`config.mk`:
```
export PLATFORM = asap7
export DESIGN_NAME = logic_unit_sliced
export DESIGN_NICKNAME = d
export VERILOG_FILES = /design/src/rtl/logic_unit_sliced.sv
export SDC_FILE = /design/constraint.sdc
export NUM_CORES = 1
export LEC_CHECK = 0
export CORE_AREA = 1.2 1.2 18.3 14.3
export CORNER = WC
export DETAILED_ROUTE_END_ITERATION = 8
export DIE_AREA = 0 0 19.5 15.5
export DONT_BUFFER_PORTS = 1
export PLACE_DENSITY_LB_ADDON = 0.15
export SLEW_MARGIN = 20
export SYNTH_ARGS = -nofsm -noshare
export SYNTH_HDL_FRONTEND = slang
export SYNTH_SLANG_ARGS = --single-unit
```
`constraint.sdc`:
```
# times in ps, capacitances in fF
create_clock -name clk -period 1710 [get_ports clk]
set_input_delay 171 -clock clk [delete_from_list [all_inputs] [get_ports clk]]
set_output_delay 171 -clock clk [all_outputs]
set_load 5 [all_outputs]
```
`src/rtl/logic_unit_sliced.sv`:
```
// rtl/logic_unit_sliced.sv - multi-cycle bitwise logic unit, SLICE bits per clock
// Operands and op are captured on start; result/zero update only on completion.
module logic_unit_sliced #(
  parameter int WIDTH = 32,
  parameter int SLICE = 8
) (
  input  logic             clk,
  input  logic             reset,
  input  logic             start,
  input  logic [2:0]       op,
  input  logic [WIDTH-1:0] inpA,
  input  logic [WIDTH-1:0] inpB,
  output logic             busy,
  output logic             done,
  output logic [WIDTH-1:0] result,
  output logic             zero
);

  localparam int N  = WIDTH / SLICE;
  localparam int IW = (N > 1) ? $clog2(N) : 1;

  typedef enum logic [1:0] {
    IDLE = 2'd0,
    BUSY = 2'd1,
    DONE = 2'd2
  } state_t;

  state_t state, state_next;

  logic [IW-1:0]    idx;
  logic [2:0]       op_q;
  logic [WIDTH-1:0] a_q, b_q, acc, acc_next;
  logic [SLICE-1:0] a_s, b_s, s_val;
  logic             last;

  function automatic logic [SLICE-1:0] slice_op(input logic [2:0] o,
                                                 input logic [SLICE-1:0] a,
                                                 input logic [SLICE-1:0] b);
    case (o)
      3'b000:  return a & b;
      3'b001:  return a | b;
      3'b010:  return a ^ b;
      3'b011:  return ~(a | b);
      3'b100:  return a & ~b;
      3'b101:  return a | ~b;
      3'b110:  return a;
      default: return b;
    endcase
  endfunction

  always_comb begin
    a_s      = a_q[int'(idx)*SLICE +: SLICE];
    b_s      = b_q[int'(idx)*SLICE +: SLICE];
    s_val    = slice_op(op_q, a_s, b_s);
    last     = (idx == IW'(N - 1));
    // Final slice is forwarded so the result can load on the BUSY->DONE edge.
    acc_next = acc;
    acc_next[int'(idx)*SLICE +: SLICE] = s_val;
  end

  always_comb begin
    state_next = state;
    case (state)
      IDLE:    if (start) state_next = BUSY;
      BUSY:    if (last)  state_next = DONE;
      DONE:    state_next = IDLE;
      default: state_next = IDLE;
    endcase
  end

  always_ff @(posedge clk) begin
    if (reset) begin
      state  <= IDLE;
      busy   <= 1'b0;
      done   <= 1'b0;
      idx    <= '0;
      acc    <= '0;
      a_q    <= '0;
      b_q    <= '0;
      op_q   <= '0;
      result <= '0;
      zero   <= 1'b1;
    end else begin
      state <= state_next;
      busy  <= (state_next == BUSY);
      done  <= (state_next == DONE);
      case (state)
        IDLE: begin
          if (start) begin
            a_q  <= inpA;
            b_q  <= inpB;
            op_q <= op;
            idx  <= '0;
            acc  <= '0;
          end
        end
        BUSY: begin
          acc <= acc_next;
          if (last) begin
            result <= acc_next;
            zero   <= (acc_next == '0);
          end else begin
            idx <= idx + IW'(1);
          end
        end
        default: ;
      endcase
    end
  end

endmodule
```
==> results of run 1 <==
## state kept, by name, summed over array words and instances (netlist names)
signal and cells:
acc 31, result 32, zero 1, b_q 32
op_q 3, state 1, idx 2, a_q 32
done 1
## cells in the mapped netlist (2+ instances only)
master / n
AND2x2_ASAP7_75t_R: 38
AND3x1_ASAP7_75t_R: 14
AND4x1_ASAP7_75t_R: 3
AND5x1_ASAP7_75t_R: 5
AO211x2_ASAP7_75t_R: 2
AO21x1_ASAP7_75t_R: 13
AO221x1_ASAP7_75t_R: 4
AO22x1_ASAP7_75t_R: 3
AO31x2_ASAP7_75t_R: 4
AO32x1_ASAP7_75t_R: 10
AOI211x1_ASAP7_75t_R: 7
AOI21x1_ASAP7_75t_R: 3
AOI221x1_ASAP7_75t_R: 2
BUFx12f_ASAP7_75t_R: 2
BUFx2_ASAP7_75t_R: 141
BUFx3_ASAP7_75t_R: 4
BUFx6f_ASAP7_75t_R: 2
DFFHQNx1_ASAP7_75t_R: 135
INVx1_ASAP7_75t_R: 64
NAND2x1_ASAP7_75t_R: 130
NOR2x1_ASAP7_75t_R: 33
NOR3x1_ASAP7_75t_R: 2
OA211x2_ASAP7_75t_R: 122
OA21x2_ASAP7_75t_R: 36
OA22x2_ASAP7_75t_R: 2
OAI21x1_ASAP7_75t_R: 13
OAI22x1_ASAP7_75t_R: 20
OR2x2_ASAP7_75t_R: 22
OR3x1_ASAP7_75t_R: 22
## metal layers
| metal | up-vias | track usage [%] |
|---|---|---|
| M2 | 3756 | 19.8 |
| M7 | - | 0 |
| M1 | 2660 | - |
| M5 | 0 | 2.81 |
| M3 | 449 | 14.8 |
| M4 | 86 | 4.04 |
| M6 | 0 | 0 |
## final timing paths
| check | start | endpoint | slack [ps] | cells after the start |
|---|---|---|---|---|
| worst min register to register | acc[3] | acc[3] | 99 | 2 |
| worst max register to register | idx[0] | zero | 852 | 13 |
| worst min-delay path | reset | acc[25] | 37 | 1 |
| worst max-delay path | idx[0] | zero | 852 | 13 |
## where the power goes
part	switching (mW)	internal [mW]	leakage, nW
Sequential	0.00372	0.0785	362
Combinational	0.0181	0.0165	852
Clock	0.0286	0.0537	118
## layout make-up
| class | count | area (sq um) | area share (%) |
|---|---|---|---|
| Multi-Input combinational cell | 514 | 53.7 | 50.1 |
| Timing Repair Buffer | 15 | 2.52 | 2.35 |
| Clock inverter | 3 | 0.219 | 0.204 |
| Tap cell | 94 | 2.74 | 2.56 |
| Clock buffer | 27 | 5.58 | 5.21 |
| Inverter | 66 | 2.96 | 2.76 |
| Sequential cell | 135 | 39.4 | 36.8 |
## stage by stage
stage,utilization (%),hold slack (ps)
floorplan,-,93.8
global placement,46.1,95.0
detailed placement,46.1,97.9
CTS,48.7,36.6
global route,49.6,32.4
finish,49.6,37.1
## logic make-up (layout without fill, tap and decap cells)
logic type / count (synthesis) / in the layout / synth area share, %
DFF: 135 / 135 / 36.6
AOI/OAI and AO/OA: 245 / 245 / 27.8
and+or+nand+nor: 269 / 269 / 22.2
buffers and inverters: 216 / 111 / 13.5
==> run summary, run 1 <==
The run finished with clean final reports. The congestion estimate from routability-driven global placement came to 0.567. From left edge to right edge, the die measures 19.5 um. The pin count of the biggest net entering global routing was 80; the count of endpoints failing setup in the final report was 0.

The leakage power total is 1330 nW. The mean post-synth cell area was 0.124 sq um. The worst path uses 50.2% of the clock period.

The highest signal layer in the routed design is M5. By startpoint and endpoint, the worst setup path is classified as reg2reg. Dividing the detail-routed via count by the number of cells gives 8.14.

The clock passes through at most 2 buffers. Cell taking the most area after synthesis: DFFHQNx1_ASAP7_75t_R. The remaining design rule violation count is 0, and the mapped cell area is 108 sq um. After detailed placement, the total cell area comes to 99.4 sq um. The number of buffers and inverters on the critical path is 3. In this run the core area contains 47 standard-cell rows.

The run gives 0 as the post-cts hold buffer count. After synthesis the netlist holds a flip-flop and latch count of 135. The final sum of negative setup slack is 0 ps. Summed over all nets, the half-perimeter wirelength after detailed placement is 1530 um. TritonCTS built the clock tree. Global routing used 8.44% of the available tracks across all layers. Counting I/O delays and the setup requirement, the final critical path takes 858 ps. The tools report the vias after detailed routing as 6951. The library cell used most frequently in the layout, excluding fill and tap cells, is DFFHQNx1_ASAP7_75t_R.

At the placement stage, the worst setup path has a slack of 852 ps. The number of placed I/O pins was 105. The tools report the total power draw as 0.200 mW. Dominant register cell in the synthesized netlist: DFFHQNx1_ASAP7_75t_R. The post-cts gate resize count was 0. For the final-report max-slew violation count, the log shows 0. Counting tap cells, the placed design contains a total of 816 instances. The via count of the first global-routing pass came out at 6111. Sorting the synthesized cells by area gives the leading types as DFFHQNx1_ASAP7_75t_R (37%), OA211x2_ASAP7_75t_R (13%), NAND2x1_ASAP7_75t_R (11%).

For the final design area excluding fillers, the log shows 107 sq um. Data arrives at the worst endpoint at 961 ps. Once layout is complete, the cells apart from fillers number 854. After the first detailed-routing iteration, the DRC count stood at 237. 0 antenna diodes ended up in the layout.

Setup repair after global routing left no endpoint under its margin. The final net count came out at 819. The tools report the filler cell count in the final layout as 1068. The sum of M4 wire segment lengths after detailed routing was 228 um; the maximum resistive drop on vdd was 645 uV.

The core region is 216 sq um. In this run the vertical extent of the chip is 15.5 um. The clock tree synthesis step divided the H-tree into 4 levels. Clock root buffer: BUFx4_ASAP7_75t_R. The logs give 0 for the number of post-CTS setup repair buffers and 3270 um for the first-pass GRT wire length. Compared with the post-synthesis result, the final layout area differs by -0.406%. The final hold violation count was 0. The cell family with the largest share of critical-path delay was simple AND/OR/NAND/NOR gates.

The delay of the slowest critical-path stage was 166 ps. The fraction of layout instances using a drive strength above 1 came out at 36.7%. For the worst clock skew, the log shows 10.4 ps. Among all stages on the critical path, the largest delay is contributed by DFFHQNx3_ASAP7_75t_R.

Once the floorplan was initialized, standard cells occupied 49.8% of the core. The count of unique library cells instantiated by Yosys came out at 36. Port buffering added 0 buffers. The run gives 1813 ps as the required time of the worst setup path. In the layout the commonest cells are DFFHQNx1_ASAP7_75t_R (134), NAND2x1_ASAP7_75t_R (130), OA211x2_ASAP7_75t_R (122).

The signal on the critical path passes through BUFx2 -> BUFx10 -> BUFx10 -> NAND2x1 -> OA211x2 -> NOR2x1 -> OR3x1 -> AND5x1 -> AOI211x1 -> AND5x1 -> AND5x1 -> AND5x1 -> AO221x2. After synthesis, the largest area contributor takes up 36.6% of total cell area. CTS saw 135 sinks. The worst setup path is captured at a flop. The first detailed-routing pass took 4 iterations. For the normalized max-slew margin, the log shows 24.3%. Worst hold path class: in2reg. Synthesis handed over a netlist of 865 instances. The net count after synthesis is 935.

The cell occurring most often along the worst timing path was AND5x1_ASAP7_75t_R. The tool flagged a number of max-cap violations equal to 0. Post-route antenna net violation count: 0. After detailed routing, the average wire length per cell comes to 2.50 um. In the synthesized netlist the async set-or-reset flop fraction comes to 0%. At the later pin of the worst-skew pair, clock insertion delay measures 127 ps.

For this block, wires on M2 add up to 887 um. In the post-route analysis, the smallest setup slack over all paths is 852 ps. At the pin with the least slew margin, the transition time is 242 ps. The register area share after synthesis is 36.6%, and the highest fanout seen on the critical path is 27. Total congestion overflow after global routing: 0.

The clock slew at the register clock pins of the worst setup and hold paths was 24 ps. The total clock buffers created by CTS was 17. The die covers 302 sq um. For the achievable frequency, the log shows 1170 MHz. Dividing total power by cell area gives a power density of 1870 mW/mm^2. The logs give 1 for the total number of yosys warnings and 2140 um for the final wirelength.

The worst setup path is launched from a flop. The run gives 935 um as the routed wire length on M3.
Note: power is estimated with default switching activity, not from simulation.
==> run 2: changes to the inputs <==
==> constraint.sdc (replaced) <==
# times in ps, capacitances in fF
create_clock -name clk -period 710 [get_ports clk]
set_input_delay 71 -clock clk [delete_from_list [all_inputs] [get_ports clk]]
set_output_delay 71 -clock clk [all_outputs]
set_load 5 [all_outputs]
==> run 2 against run 1 <==
Compared with the run above:
- global-route usage grew 0.50 points
- hold slack lost 14 ps
- die area is the same
- largest cell class unchanged
- sequential cell count is the same
- first-iteration DRC count grew 5.9%
- cell area grew 10%
- highest routed layer unchanged
- critical path depth shrank 2
- sequential power grew 140%
- clock-buffer cell count grew 1
- non-clock buffer count grew 148
- total power grew to 2.6 times the previous value
- final cell count grew 18%
==> run summary, run 2 (same netlist as run 1, synthesis figures left out) <==
The flow ran to the end, and the final reports show no timing, DRC or antenna violations. The initial standard-cell utilization of the core is 49.8%. The run gives 42.3% as the share of power burned in the clock network.

The tools report the core footprint as 216 sq um. Entering global routing, the biggest net connects 63 pins. The run gives 792 ps as the critical path data arrival time. The initialized floorplan defines 47 standard-cell rows.

At the pin with the least slew margin, the transition time is 237 ps. In the layout the commonest cells are BUFx2_ASAP7_75t_R (154), DFFHQNx1_ASAP7_75t_R (134), NAND2x1_ASAP7_75t_R (130). 0 antenna diodes ended up in the layout. The internal power of the cells totals 0.382 mW. The worst path meets setup with 18.9 ps of slack.

The design draws 0.514 mW. CTS saw 135 sinks. The worst setup path is launched from a flop. For the total global routing track utilization, the log shows 8.94%.

The die covers 302 sq um. For the finished layout, the period the worst path requires is 691 ps. The area growth from synthesis to final layout was 10.0%; the remaining design rule violation count was 0. The tools report the HPWL after detailed placement as 1580 um. Leaving out fill and tap cells, the most frequent cell in the layout is BUFx2_ASAP7_75t_R. For the worst-case clock buffer depth, the log shows 2. The clock reaches the later pin of the worst-skew pair after 124 ps.

Clock-pin slew was measured on the worst setup and hold paths at 23 ps. The share of total power dissipated in combinational logic is 19.4%. For this run the aggregate overflow at the end of global routing stands at 0. Of all nets on the critical path, the largest fanout is 25. In this run the static leakage power is 1530 nW. Sequential cells account for 38.3% of the total power. The first-pass GRT wire length was 3520 um.

The number of setup buffers added after CTS is 0. Dividing the detail-routed wire length by the instance count gives 2.22 um. Timing would allow up to 1450 MHz. The routed layout has 7471 vias. The tools report the clock root buffer as BUFx4_ASAP7_75t_R.

Buffers placed on the I/O ports in this run total 0. The worst-case register-to-register setup slack is 19 ps, and the via count of the first global-routing pass is 6933. The number of placed I/O pins was 105; the final period utilization was 97.3%.

The final design area excluding fillers came out at 118 sq um. Setup violations remaining at the end of the flow were counted as 0. The worst setup path is of the reg2reg kind.

Cells with a size suffix above 1 make up 47.1% of the layout. The number of H-tree branching levels was 4; the net switching share of the total power was 25.3%. The die is 15.5 um tall. Across the run, the number of max-cap violations was 0.

The first detailed-routing pass ran for 4 iterations. Prior to clock tree synthesis, the placed netlist has a worst setup slack of 25.1 ps. The violation count after the first detailed-routing iteration is 251, and the final-report max-slew violation count is 0.

For the final routed database, the setup TNS stands at 0 ps. The post-cts gate resize count is 0. TritonCTS built the clock tree. The final wirelength is 2230 um. In the final layout, the registers with the most flip-flops are a_q x32, b_q x32, result x32. Routability-driven placement finished with a final weighted congestion of 0.563.

The worst setup path is captured at a flop. Net switching power: 0.130 mW. The final net count was 967. Measured along the x axis, the die boundary spans 19.5 um. Setup repair after global routing left no endpoint under its margin. The worst pin sits at a relative slew slack of 25.8%. The power density over the cells was 4340 mW/mm^2; the placed standard-cell area was 102 sq um. Data on the critical path is required at its endpoint by 810 ps. The total clock buffers created by CTS was 17; the maximum resistive drop on vdd was 1840 uV.

Dividing the detail-routed via count by the number of cells gives 7.44. The logs give 0 for the final hold violation count and 0 for the post-route antenna net violation count. On the final layout, the worst clock skew is 8.09 ps.

The worst hold path class is in2reg.
run 2: cell count changes in the layout (fill, tap and decap cells not counted), sizes merged:
cell,previous run,this run
BUF,42,191
INV,69,70
run 2: final timing paths:
check        startpoint      end  cells past startpoint
max reg2reg      idx[0]     zero                     11
min            inpB[16]  b_q[16]                      3
max              idx[0]     zero                     11
min reg2reg      acc[3]   acc[3]                      2
run 2: critical path: stages (launching register included):
cell and delay (ps):
DFFHQNx3_ASAP7_75t_R 126, BUFx6f_ASAP7_75t_R 54, AND2x2_ASAP7_75t_R 44, AO211x2_ASAP7_75t_R 42, AND3x1_ASAP7_75t_R 33, OA211x2_ASAP7_75t_R 52, OAI21x1_ASAP7_75t_R 37, AO31x2_ASAP7_75t_R 46
AND5x1_ASAP7_75t_R 62, AND5x1_ASAP7_75t_R 62, AND5x1_ASAP7_75t_R 62, AO221x2_ASAP7_75t_R 42
run 2: final cells by class:
type / count / area (sq um)
clock buffers: 28 / 6.11
clock inverters: 4 / 0.379
fillers: 1091 / 97.5
inverters: 66 / 2.96
multi-input cells: 514 / 53.7
flip-flops and latches: 135 / 39.4
well taps: 94 / 2.74
repair buffers: 163 / 13.1
run 2: repair_timing:
| action | 4_1_cts | 5_1_grt |
|---|---|---|
| hold endpoints to repair | 92 | 0 |
| setup endpoints to repair | 0 | 0 |
| hold buffers | 135 | 0 |
run 2: power groups by stage:
stage	clock network [mW]	registers [mW]	logic [mW]
after floorplan	0	0.201	0.0851
final	0.217	0.197	0.0996
after detailed placement	0	0.203	0.0850
after global routing	0.225	0.197	0.104
after CTS	0.219	0.197	0.0986
after global placement	0	0.203	0.0835
run 2: metrics by stage:
stage	util (%)	std cells	hold slack, ps
2_1_floorplan	-	865	93.8
3_3_place_gp	46.8	833	69.2
3_5_place_dp	47.0	835	69.0
4_1_cts	54.6	1002	20.0
5_1_grt	54.8	1004	14.1
6_report	54.8	1004	22.9
run 2: layer usage:
layer / track usage, % / wire (um) / vias up
M2: 21.9 / 963 / 4046
M4: 2.86 / 180 / 72
M6: 0 / 0 / 0
M1: - / - / 2958
M5: 2.64 / 76 / 0
M7: 0 / 0 / -
M3: 16.3 / 1010 / 395
